==> src/rtl/onehot_rr_sched.sv <==
// Round-robin owner of a one-hot N:1 mux select. Each ownership is followed by
// one all-zero select cycle, so two select bits are never high at once.

module onehot_rr_lane (
  input  logic a,
  input  logic sel,
  output logic y
);
  assign y = a & sel;
endmodule

module onehot_rr_sched #(
  parameter int NUM_REQ  = 4,
  parameter int MAX_HOLD = 8
) (
  input  logic               clk,
  input  logic               reset,
  input  logic [NUM_REQ-1:0] req_i,
  input  logic [NUM_REQ-1:0] done_i,
  input  logic [NUM_REQ-1:0] a_i,
  output logic [NUM_REQ-1:0] gnt_o,
  output logic               busy_o,
  output logic               y_o,
  output logic               y_valid_o
);
  localparam int PW = (NUM_REQ > 1) ? $clog2(NUM_REQ) : 1;
  localparam int HW = (MAX_HOLD > 0) ? $clog2(MAX_HOLD + 1) : 1;

  typedef enum logic {IDLE, GRANT} state_t;

  state_t               state, state_nxt;
  logic [PW-1:0]        ptr, ptr_nxt, own, own_nxt;
  logic [HW-1:0]        hold_cnt, hold_nxt;
  logic [NUM_REQ-1:0]   gnt_nxt, lane_y;
  logic [PW-1:0]        pick, idx;
  logic                 found, rel;

  for (genvar i = 0; i < NUM_REQ; i++) begin : g_lane
    onehot_rr_lane u_lane (.a(a_i[i]), .sel(gnt_o[i]), .y(lane_y[i]));
  end

  // Cyclic scan starting at ptr; the first hit wins.
  always_comb begin
    found = 1'b0;
    pick  = '0;
    idx   = '0;
    for (int k = 0; k < NUM_REQ; k++) begin
      idx = PW'((int'(ptr) + k) % NUM_REQ);
      if (!found && req_i[idx]) begin
        found = 1'b1;
        pick  = idx;
      end
    end
  end

  assign rel = done_i[own] | ~req_i[own] | (hold_cnt == HW'(MAX_HOLD));

  always_comb begin
    state_nxt = state;
    ptr_nxt   = ptr;
    own_nxt   = own;
    hold_nxt  = hold_cnt;
    gnt_nxt   = gnt_o;
    case (state)
      IDLE: begin
        if (found) begin
          state_nxt     = GRANT;
          own_nxt       = pick;
          hold_nxt      = HW'(1);
          gnt_nxt       = '0;
          gnt_nxt[pick] = 1'b1;
        end
      end
      GRANT: begin
        // Release always drops to an all-zero select for one cycle.
        if (rel) begin
          state_nxt = IDLE;
          gnt_nxt   = '0;
          hold_nxt  = '0;
          ptr_nxt   = (own == PW'(NUM_REQ - 1)) ? '0 : own + PW'(1);
        end else begin
          hold_nxt = hold_cnt + HW'(1);
        end
      end
      default: begin
        state_nxt = IDLE;
        gnt_nxt   = '0;
      end
    endcase
  end

  always_ff @(posedge clk) begin
    if (reset) begin
      state     <= IDLE;
      ptr       <= '0;
      own       <= '0;
      hold_cnt  <= '0;
      gnt_o     <= '0;
      busy_o    <= 1'b0;
      y_o       <= 1'b0;
      y_valid_o <= 1'b0;
    end else begin
      state     <= state_nxt;
      ptr       <= ptr_nxt;
      own       <= own_nxt;
      hold_cnt  <= hold_nxt;
      gnt_o     <= gnt_nxt;
      busy_o    <= |gnt_nxt;
      y_o       <= |lane_y;
      y_valid_o <= |gnt_o;
    end
  end
endmodule

==> config.mk <==
export PLATFORM = ihp-sg13g2
export DESIGN_NAME = onehot_rr_sched
export DESIGN_NICKNAME = d
export VERILOG_FILES = /design/src/rtl/onehot_rr_sched.sv
export SDC_FILE = /design/constraint.sdc
export NUM_CORES = 1
export LEC_CHECK = 0
export BUFFER_PORTS_ARGS = -buffer_cell sg13g2_buf_2
export CORE_AREA = 24 24 87 90
export DETAILED_ROUTE_END_ITERATION = 8
export DIE_AREA = 0 0 111 114
export GPL_TIMING_DRIVEN = 0
export HOLD_SLACK_MARGIN = 0.02
export PLACE_DENSITY = 0.64
export SLEW_MARGIN = 30
export SYNTH_ARGS = -nofsm -noshare
export SYNTH_HDL_FRONTEND = slang
export SYNTH_SLANG_ARGS = --single-unit
export TNS_END_PERCENT = 20
==> constraint.sdc <==
create_clock -name clk -period 2.7 [get_ports clk]
set_clock_uncertainty 0.2 [all_clocks]
set_input_delay 0.135 -clock clk [delete_from_list [all_inputs] [get_ports clk]]
set_output_delay 0.135 -clock clk [all_outputs]
set_load 0.01 [all_outputs]
# [Word level (Yosys, flattened, before mapping)]
# Index checks and enable logic that the tools add are counted.
[classes] div=0 add_sub_neg=5 n_shift=0 n_bitwise=8 n_mux=32 n_reduce_logical=12 mul=0 order_cmp=7 eq_ne=3
[ops] cell="$lt A2 B3 Y1 const B" count=6
[ops] cell="$mux W4" count=4
[ops] cell="$pmux W4 S2" count=2
[ops] cell="$mux W1" count=13
[ops] cell="$bmux W1 S2" count=6
[ops] cell="$reduce_or A4 Y1" count=3
[ops] cell="$mux W2" count=5
[ops] cell="$add A2 B1 Y2 const B" count=2
[ops] cell="$add A2 B2 Y2 const B" count=2
[ops] cell="$add A4 B1 Y4 const B" count=1
[ops] cell="$and A1 B1 Y1" count=4
[ops] cell="$eq A4 B4 Y1 const B" count=1
[ops] cell="$logic_and A1 B1 Y1" count=4
[ops] cell="$reduce_and A2 Y1" count=2
[ops] cell="$logic_not A1 Y1" count=3
[ops] cell="$demux W1 S2" count=1
[ops] cell="$eq A2 B2 Y1 const B" count=1
[ops] cell="$ge A2 B1 Y1 const B" count=1
[ops] cell="$ne A2 B2 Y1 const B" count=1
[ops] cell="$not A1 Y1" count=2
[ops] cell="$or A1 B1 Y1" count=2
[ops] cell="$pmux W1 S2" count=1
[totals] n_memories=0 ff_bits=16 rom_bits=0 ram_bits=0 out_inout_bits=7 elab_cells=75 latch_bits=0 input_bits=14

# [Longest topological paths before layout]
# Gate-level depths: netlist (run 1).
[depth] ltp_word=19 depth_mapped=7 ltp_nobuf=6

# [By module]
# From an unflattened synthesis (run 1), not the netlist that was laid out.
[hier_totals] cells_unflattened=106 hier_area_um2=1627.5
[by_module_without_submodules] module="onehot_rr_sched" instances=1 cells_each=102 seq_area_each_um2=783.8 area_per_inst_um2=1591.2
[by_module_without_submodules] module="onehot_rr_lane" instances=4 cells_each=1 seq_area_each_um2=0.0 area_per_inst_um2=9.1

# [Least setup slack after synthesis (run 1)]
# No wires, ideal clock.
[synth_timing] path_kind="register to register" startpoint="register ptr[1]" endpoint="register busy_o" n_path_buf=0 setup_ps=126 synth_period_minus_slack_ps=1206 path_stages_with_launch=6 t_required_ps=2374 arrival_time_ps=880 slack_ps=1494 path_cell_list="dfrbpq_1 > mux2_1 > a221oi_1 > o21ai_1 > nor3_1 > a21oi_1"
[synth_between] elab_chain_cells=19 elab_cells_between_ends=33 classes_between="3 x add/sub; 2 x order compare; 20 x mux; 8 x reduce/logical"
[synth_lines] element="from (decl)" line="32" source="logic [PW-1:0] ptr, ptr_nxt, own, own_nxt;"
[synth_lines] element="from (signal assigned)" line="104" source="ptr <= ptr_nxt;"
[synth_lines] element="branches (longest 16 deep; another with $lt A2 B3 Y1)"
[synth_lines] element="$mux W4 (*)" line="66" source="if (found) begin"
[synth_lines] element="$pmux W4 S2 (*)" line="64" source="case (state)"
[synth_lines] element="$reduce_or A4 Y1 (*)" line="108" source="busy_o <= |gnt_nxt;"
[synth_lines] element="to (signal assigned)" line="108"
[synth_lines] element="to (decl)" line="22" source="output logic busy_o,"
# Every way passes the cells marked *. The select of a mux whose other input is x is not followed.
# A chain may end at the register's enable or synchronous reset.

# [Worst setup path after layout (run 1)]
[layout_timing] startpoint="input a_i[0]" endpoint="register y_o"
[layout_between] elab_chain_cells=2
[layout_lines] element="from (decl)" line="20" source="input logic [NUM_REQ-1:0] a_i,"
[layout_lines] element="$and A1 B1 Y1" line="9" source="assign y = a & sel;"
[layout_lines] element="$reduce_or A4 Y1" line="109" source="y_o <= |lane_y;"
[layout_lines] element="to (signal assigned)" line="109"
[layout_lines] element="to (decl)" line="23" source="output logic y_o,"
# No other way between the ends.

==> qor.csv, run 1 <==
stage,metric,value,unit
critical_path,crit_fanout,1,
timing,report.final.slew_viol_count,0,
floorplanning,initial_utilization,0.4537,
clock_tree,cts_resized,0,
detailed_routing,drt_iter0_drc,83,
timing,max_freq,628.8,MHz
final_layout,layout.nets,175,
detailed_routing,top_layer_used,Metal4,
final_layout,antennaDiodeCount,0,
run_status,status,"finished, final reports clean",
synthesis,synth_top_area_share,0.4543,
critical_path,setup.worst_path.start_class,input port,
timing,slew_headroom,0.8645,
detailed_routing,ant_nets,0,
grt,grt_start_max_net_pins,9,
floorplanning,io_pins,21,
synthesis,synthTopCellsByArea,"dfrbpq_1, nor2_1, a21oi_1",
final_layout,stdcell_count,159,
place,place_inst,150,
synthesis,synth_area_leader_cell,dfrbpq_1,
detailed_routing,first_pass_iters,4,
clock_tree,htreeDepth,2,
place,finalWeightedCongestion,0.4976,
timing,setup_viol,0,
detailed_routing,metal4_wirelength,118,um
floorplanning,die_w,111,um
floorplanning,nWellTaps,0,
grt,grt_overflow,0,
place,dpl_cell_area,2030,um2
final_layout,drive_gt1_frac,0.2075,
grt,grt_use_total,0.04117,
synthesis,synth_comb_area_leader,simple AND/OR/NAND/NOR gates,
power_and_ir_drop,power_density,247.5,nW/um2
grt,grt_pass1_vias,930,
detailed_routing,wirelength,3419,um
clock_tree,cts.sinks,16,
synthesis,synth_top_flop_cell,dfrbpq_1,
timing,rsz0062_at_grt,no,
final_layout,areaGrowthSynthToFinish,24.08,%
critical_path,worst_ep_required_time,2.57,ns
timing,finalCriticalPeriod,1.590,ns
detailed_routing,drc,0,
clock_tree,clk_latency,0.18,ns
synthesis,synth.avg_cell_area,15.27,um2
floorplanning,die-area,12650,um2
timing,post-route-period-util,0.5890,
timing,hold_violations,0,
critical_path,cp_data_arrival_time,1.46,ns
detailed_routing,viasPerCell,5.547,
synthesis,synth_area,1725,um2
timing,tns,0,ns
job,max_cap_viol_count,0,
floorplanning,rows,16,
synthesis,netlist_instances,113,
critical_path,crit_type,input port to flip-flop,
detailed_routing,via_count,882,
detailed_routing,routed-wl-metal3,1359,um
min_path,hold_class,input port to flip-flop,
clock_tree,cts_tree,built,
clock_tree,cts_max_path_buffers,2,
detailed_routing,wl_per_cell,21.50,um
critical_path,cp-end-kind,flip-flop,
synthesis,synthDistinctLibCells,29,
grt,antenna_found_initial,0,
place,dp.final_hpwl,2649,um
floorplanning,dieHeight,114,um
timing,hold_ws,0.07491,ns
place,io_buffers,20,
clock_tree,cts.clk_slew.worst_paths,0.05,ns
power_and_ir_drop,p_leak,0.1103,uW
clock_tree,clockRootBuffer,buf_2,
synthesis,synth-simple-area-share,0.2534,
timing,drv_fanout,0,
synthesis,synth_seq_cells,16,
floorplanning,core,3803,um2
power_and_ir_drop,ir_drop,1.901,mV
final_layout,stdcell_area,2141,um2
synthesis,ys_seq_area_frac,0.4543,
grt,grt_pass1_wl,5544,um
detailed_routing,drt-metal2-wl,1941,um
synthesis,synthMuxAreaShare,0.04312,
synthesis,synth_compound_area_frac,0.1766,
synthesis,synth_xor_area_frac,0.008413,
timing,worst_pin_slew,0.3397,ns
final_layout,fillers,229,
synthesis,yosysWarnings,1,
clock_tree,cts_buffers,5,
==> layout make-up <==
class                   count  area, um2  area share
plain buffers               6      58.06     0.02712
repair buffers             26      261.3      0.1220
multi-input cells          82      831.0      0.3881
flip-flops and latches     16      783.8      0.3661
clock buffers               5      45.36     0.02119
tie cells                  16      116.1     0.05424
inverters                   8      45.36     0.02119
==> synthesized netlist by cell type, drive strengths merged, types with 2 or more instances <==
cell,instances
dfrbpq,16
nor2,16
a21oi,13
o21ai,9
inv,8
nand2,8
nor2b,8
nor3,8
buf,6
a22oi,4
a221oi,3
mux2,2
or4,2
==> critical path, cell delays in order <==
cell and delay (ns):
dlygate4sd3_1 0.36, buf_2 0.08, a22oi_1 0.07, dlygate4sd3_1 0.38
a21oi_1 0.06, dlygate4sd3_1 0.38
==> layer usage <==
layer / up-vias / GRT usage
Metal3: 18 / 0.05826
Metal5: - / 0
Metal2: 382 / 0.1142
Metal1: 482 / -
Metal4: 0 / 0
==> cell families after synthesis <==
kind of cell | after synthesis
and+or+nand+nor | 48
AOI/OAI and AO/OA | 30
DFF | 16
buffers and inverters | 14
muxes | 3
xor gates and xnor gates | 1
other | 1
==> power breakdown <==
group	switching (uW)	internal (uW)
Combinational	46.1	43.2
Sequential	10.2	344
Clock	49.3	36.5
Total	106	424
==> path summary, 6_finish.rpt <==
kind                from           to  slack (ns)  cells after the start
max               a_i[0]          y_o        1.11                      6
min             req_i[3]       own[0]        0.07                      4
max reg2reg     gnt_o[3]          y_o        1.27                      4
min reg2reg  hold_cnt[3]  hold_cnt[3]        0.13                      2
==> per-stage QoR <==
step                total power (uW)  utilization  worst slack, ns
floorplan                      412.1            -            1.494
CTS                            532.5       0.5630            1.122
global route                   555.2       0.5630            1.107
finish                         529.8       0.5630            1.110
detailed placement             443.0       0.5339            1.310
global placement               440.8       0.5301            1.320
==> cell usage in the layout (no fill, tap or decap), types with 2 or more instances in the layout <==
cell,synthesis,final
buf_2,0,25
dfrbpq_1,16,16
tiehi,1,16
nor2_1,15,15
a21oi_1,12,12
o21ai_1,9,9
nor3_1,8,8
inv_1,7,7
nand2_1,7,7
nor2b_1,7,7
buf_1,4,6
a22oi_1,4,4
dlygate4sd3_1,0,4
a221oi_1,3,3
buf_4,2,2
mux2_1,2,2
or4_1,2,2
==> sequential cells by signal, indices dropped and copies added, names as in the netlist <==
name,flops
busy_o,1
gnt_o,4
hold_cnt,4
own,2
ptr,2
state,1
y_o,1
y_valid_o,1
==> what timing repair did <==
item / CTS / global route
endpoints found under the hold margin: 7 / 0
setup buffers: 0 / 0
hold buffers: 4 / 0
No activity file was read; power rests on OpenSTA's default activity.
==> run 2: changes to the inputs <==
- clock period: 2.7 -> 1.5 ns (I/O delays scaled with it)
==> qor.csv, run 2 (synthesis gave the netlist of run 1 again) <==
stage,metric,value,unit,change
power_and_ir_drop,p_switching,198.4,uW,+88%
power_and_ir_drop,power_density,430.9,nW/um2,+74%
floorplanning,die_w,111,um,unchanged
critical_path,setup.worst_path.start_class,input port,,
final_layout,areaGrowthSynthToFinish,31.02,%,
grt,grt_pass1_vias,946,,+1.7%
final_layout,drive_gt1_frac,0.2262,,+0.01864
power_and_ir_drop,ir_drop,3.441,mV,+81%
timing,tns,0,ns,unchanged
detailed_routing,drt_iter0_drc,92,,+11%
critical_path,cp_slowest_cell,dlygate4sd3_1,,
min_path,hold_class,input port to flip-flop,,
detailed_routing,wirelength,3613,um,+5.7%
timing,report.final.slew_viol_count,0,,unchanged
grt,grt_use_total,0.04191,,+0.0007395
final_layout,antennaDiodeCount,0,,unchanged
timing,drv_fanout,0,,unchanged
detailed_routing,routed-wl-metal3,1452,um,+6.8%
clock_tree,cts.clk_slew.worst_paths,0.05,ns,about the same
place,io_buffers,20,,unchanged
grt,grt_pass1_wl,5637,um,+1.7%
grt,grt_overflow,0,,unchanged
floorplanning,die-area,12650,um2,unchanged
timing,slew_headroom,0.8843,,+0.01978
power_and_ir_drop,p_comb_frac,0.184,,+0.015
final_layout,mostFrequentLayoutCell,buf_2,,
place,dpl_cell_area,2030,um2,unchanged
detailed_routing,wl_per_cell,21.51,um,about the same
floorplanning,nWellTaps,0,,unchanged
critical_path,cp_data_arrival_time,1.32,ns,-0.14 ns
clock_tree,htreeDepth,2,,unchanged
timing,setup_ws,0.04674,ns,-1.063 ns
timing,max_freq,688.1,MHz,
grt,grt_start_max_net_pins,9,,unchanged
detailed_routing,via_count,943,,+6.9%
floorplanning,initial_utilization,0.4537,,unchanged
final_layout,stdcell_area,2261,um2,+5.6%
timing,hold_violations,0,,unchanged
timing,setup_viol,0,,unchanged
critical_path,crit_type,input port to flip-flop,,
final_layout,layout.nets,184,,+5.1%
place,place_ws,0.1099,ns,-1.200 ns
final_layout,final_cell_mix,"buf_2, dfrbpq_1, tiehi",,
detailed_routing,first_pass_iters,4,,unchanged
power_and_ir_drop,pwr-share-clk,0.161,,about the same
timing,worst_pin_slew,0.2901,ns,-0.04960 ns
clock_tree,cts.sinks,16,,unchanged
floorplanning,dieHeight,114,um,unchanged
final_layout,reg_top3,"gnt_o x4, hold_cnt x4",,
detailed_routing,metal4_wirelength,154,um,+31%
place,dp.final_hpwl,2649,um,unchanged
timing,post-route-period-util,0.9688,,
critical_path,cp-end-kind,flip-flop,,
timing,rsz0062_at_grt,no,,
floorplanning,io_pins,21,,unchanged
detailed_routing,ant_nets,0,,unchanged
floorplanning,rows,16,,unchanged
detailed_routing,drt-metal2-wl,2007,um,+3.4%
power_and_ir_drop,sw_frac_of_total,0.2036,,+0.004233
clock_tree,cts_max_path_buffers,2,,unchanged
detailed_routing,top_layer_used,Metal4,,
critical_path,cpPeakStageDelay,0.36,ns,-0.02 ns
floorplanning,core,3803,um2,unchanged
final_layout,fillers,221,,-3.5%
power_and_ir_drop,internal-power,775.7,uW,+83%
critical_path,crit_fanout,6,,+5
clock_tree,clk_latency,0.19,ns,about the same
run_status,status,"finished, final reports clean",,
critical_path,reg2regPathDepth,7,,+3
min_path,hold_depth,4,,unchanged
clock_tree,clockRootBuffer,buf_2,,
clock_tree,cts_tree,built,,
detailed_routing,drc,0,,unchanged
place,finalWeightedCongestion,0.4976,,unchanged
clock_tree,cts_buffers,5,,unchanged
timing,finalCriticalPeriod,1.453,ns,
detailed_routing,viasPerCell,5.613,,+1.2%
power_and_ir_drop,p_leak,0.1047,uW,-5.0%
critical_path,worst_ep_required_time,1.36,ns,-1.21 ns
critical_path,cp_cell_sequence,"dlygate4sd3_1, buf_2, nor2b_1, mux4_1, a21oi_2, mux2_1, nor2_1",,
job,max_cap_viol_count,0,,unchanged
grt,antenna_found_initial,0,,unchanged
power_and_ir_drop,pwr-share-seq,0.655,,-0.014
==> run 2: path summary, 6_finish.rpt <==
| kind | from | end | slack, ns |
|---|---|---|---|
| max | req_i[3] | ptr[0] | 0.05 |
| min | req_i[0] | own[0] | 0.02 |
| max reg2reg | state | busy_o | 0.16 |
| min reg2reg | hold_cnt[3] | hold_cnt[3] | 0.13 |
==> run 2: worst max-delay path, delay by kind of cell <==
kind,cells,cell delay [ns]
buffers and inverters,2,0.46
AND/OR/NAND/NOR,2,0.13
AO/OA/AOI/OAI,1,0.19
multiplexers,2,0.46
==> run 2: what timing repair did <==
action                                  in CTS  in global routing
setup buffers                                0                  6
hold buffers                                 7                  0
hold endpoints to repair                     9                  0
endpoints found under the setup margin       0                  2
gates resized for setup                      0                  5
==> run 2: power by group through the flow <==
stage,Clock [uW],Sequential (uW),Combinational [uW]
after floorplan,0,643,98.6
after global routing,179,641,198
final,156,638,180
after CTS,161,638,165
after global placement,0,645,148
after detailed placement,0,646,151
==> run 2: stage by stage <==
step           instances    util  total power, uW  hold slack (ns)
2_1_floorplan        128       -            741.8         -0.07228
3_3_place_gp         148  0.5301            793.3          0.05381
3_5_place_dp         150  0.5339            797.4          0.05952
4_1_cts              162  0.5759            963.3          0.02106
5_1_grt              168  0.5945             1018          0.04061
6_report             168  0.5945            974.1          0.02248
==> run 2: per-layer routing <==
metal | vias to the layer above | GRT usage
Metal5 | - | 0
Metal4 | 0 | 0.001928
Metal1 | 500 | -
Metal3 | 26 | 0.05854
Metal2 | 417 | 0.1153
==> run 2: cell type report <==
cell class,count,area [um2],share of cell area
Multi-Input combinational cell,82,849.1,0.3756
Sequential cell,16,783.8,0.3467
Timing Repair Buffer,35,361.1,0.1597
Tie cell,16,116.1,0.05136
Buffer,6,58.06,0.02568
Inverter,8,47.17,0.02087
Clock buffer,5,45.36,0.02006
==> run 3: changes to the inputs <==
- PLACE_DENSITY: 0.64 -> 0.66
- clock period: 1.5 -> 1.32 ns (I/O delays scaled with it)
==> qor.csv, run 3 (synthesis gave the netlist of run 1 again) <==
stage,metric,value,unit,change
min_path,hold_class,input port to flip-flop,,
timing,rsz0062_at_grt,yes,,
final_layout,mostFrequentLayoutCell,buf_2,,
timing,hold_ws,0.1177,ns,+0.09518 ns
timing,setup_viol,0,,unchanged
job,max_cap_viol_count,0,,unchanged
floorplanning,core,3803,um2,unchanged
critical_path,crit_type,flip-flop to flip-flop,,
clock_tree,cts_tree,built,,
final_layout,areaGrowthSynthToFinish,31.23,%,
clock_tree,cts_buffers,5,,unchanged
timing,max_freq,801.7,MHz,
detailed_routing,metal4_wirelength,85,um,-45%
detailed_routing,drc,0,,unchanged
final_layout,drive_gt1_frac,0.2471,,+0.02087
floorplanning,die_w,111,um,unchanged
place,place_inst,150,,unchanged
grt,grt_pass1_wl,5724,um,+1.5%
detailed_routing,wl_per_cell,21.25,um,-1.2%
timing,slew_headroom,0.8942,,+0.009934
timing,hold_violations,0,,unchanged
detailed_routing,first_pass_iters,4,,unchanged
clock_tree,cts.clk_slew.worst_paths,0.05,ns,about the same
grt,antenna_found_initial,0,,unchanged
place,dp.final_hpwl,2739,um,+3.4%
clock_tree,cts.sinks,16,,unchanged
floorplanning,io_pins,21,,unchanged
timing,report.final.slew_viol_count,0,,unchanged
critical_path,cp_data_arrival_time,1.11,ns,-0.21 ns
power_and_ir_drop,power_density,491.1,nW/um2,+14%
detailed_routing,drt_iter0_drc,103,,+12%
detailed_routing,wirelength,3612,um,about the same
power_and_ir_drop,p_leak,0.1038,uW,-0.92%
critical_path,crit_fanout,5,,-1
floorplanning,die-area,12650,um2,unchanged
run_status,status,"finished, final reports clean",,
clock_tree,cts_max_path_buffers,2,,unchanged
timing,drv_fanout,0,,unchanged
grt,grt_pass1_vias,931,,-1.6%
critical_path,worst_ep_required_time,1.18,ns,-0.18 ns
detailed_routing,ant_nets,0,,unchanged
grt,grt_start_max_net_pins,9,,unchanged
final_layout,layout.nets,186,,+1.1%
detailed_routing,viasPerCell,5.624,,+0.19%
final_layout,final_cell_mix,"buf_2, tiehi, nor2_1",,
grt,grt_use_total,0.04174,,-0.0001643
final_layout,stdcell_count,170,,+1.2%
place,finalWeightedCongestion,0.4951,,-0.50%
final_layout,fillers,225,,+1.8%
floorplanning,nWellTaps,0,,unchanged
timing,finalCriticalPeriod,1.247,ns,
power_and_ir_drop,ir_drop,2.508,mV,-27%
critical_path,cp-end-kind,flip-flop,,
critical_path,setup.worst_path.start_class,flip-flop,,
detailed_routing,via_count,956,,+1.4%
timing,post-route-period-util,0.9450,,
detailed_routing,drt-metal2-wl,2117,um,+5.5%
detailed_routing,routed-wl-metal3,1410,um,-2.9%
place,place_ws,-0.08074,ns,-0.1907 ns
final_layout,antennaDiodeCount,0,,unchanged
clock_tree,clk_latency,0.19,ns,about the same
clock_tree,clockRootBuffer,buf_2,,
timing,worst_pin_slew,0.2652,ns,-0.02491 ns
grt,grt_overflow,0,,unchanged
floorplanning,rows,16,,unchanged
final_layout,reg_top3,"gnt_o x4, hold_cnt x4",,
place,io_buffers,20,,unchanged
timing,setup_ws,0.07265,ns,+0.02591 ns
clock_tree,htreeDepth,2,,unchanged
floorplanning,initial_utilization,0.4537,,unchanged
floorplanning,dieHeight,114,um,unchanged
==> run 3: timing repair <==
action | 4_1_cts | 5_1_grt
hold endpoints to repair | 9 | 0
gates cloned | 0 | 0
pin swaps | 2 | 8
resized for setup | 3 | 5
setup buffers | 5 | 4
hold buffers | 6 | 0
setup endpoints to repair | 4 | 7
==> run 3: area by class of cell <==
type | instances | area [um2] | share of cell area
Sequential cell | 16 | 789.3 | 0.3486
Multi-Input combinational cell | 82 | 838.3 | 0.3702
Timing Repair Buffer | 37 | 370.1 | 0.1635
Buffer | 6 | 58.06 | 0.02564
Tie cell | 16 | 116.1 | 0.05128
Clock buffer | 5 | 45.36 | 0.02003
Inverter | 8 | 47.17 | 0.02083
==> run 3: layer usage <==
metal / vias to the layer above / share of wire / global-route usage
Metal5: - / 0 / 0
Metal4: 0 / 0.024 / 0
Metal3: 17 / 0.39 / 0.06110
Metal2: 438 / 0.59 / 0.1130
Metal1: 501 / - / -
==> run 3: final timing paths <==
kind | from | end | slack [ns] | cells past startpoint
setup / recovery | ptr[1] | busy_o | 0.07 | 6
hold / removal | req_i[3] | gnt_o[0] | 0.12 | 5
hold reg to reg | hold_cnt[3] | hold_cnt[3] | 0.13 | 2
setup reg to reg | ptr[1] | busy_o | 0.07 | 6
==> run 3: where the power goes <==
group | internal [uW] | switching, uW | total [uW]
registers | 707 | 19.7 | 727
clock network | 74.7 | 102 | 176
logic | 105 | 104 | 209
==> run 3: critical path, cell delays in order (launching register included) <==
cell and delay (ns):
dfrbpq_2 0.22, mux2_1 0.17, a221oi_1 0.13, buf_2 0.12, nor2b_2 0.11, o21ai_1 0.09
a21oi_1 0.07
==> run 3: per-stage QoR <==
step           power (uW)   TNS (ns)  utilization  cell area, um2
3_5_place_dp        907.0    -0.1446       0.5339            2030
2_1_floorplan       843.0          0            -            1834
3_3_place_gp        901.5   -0.08903       0.5301            2016
6_report             1112          0       0.5954            2264
4_1_cts              1105          0       0.5840            2221
5_1_grt              1165  -0.005949       0.5954            2264
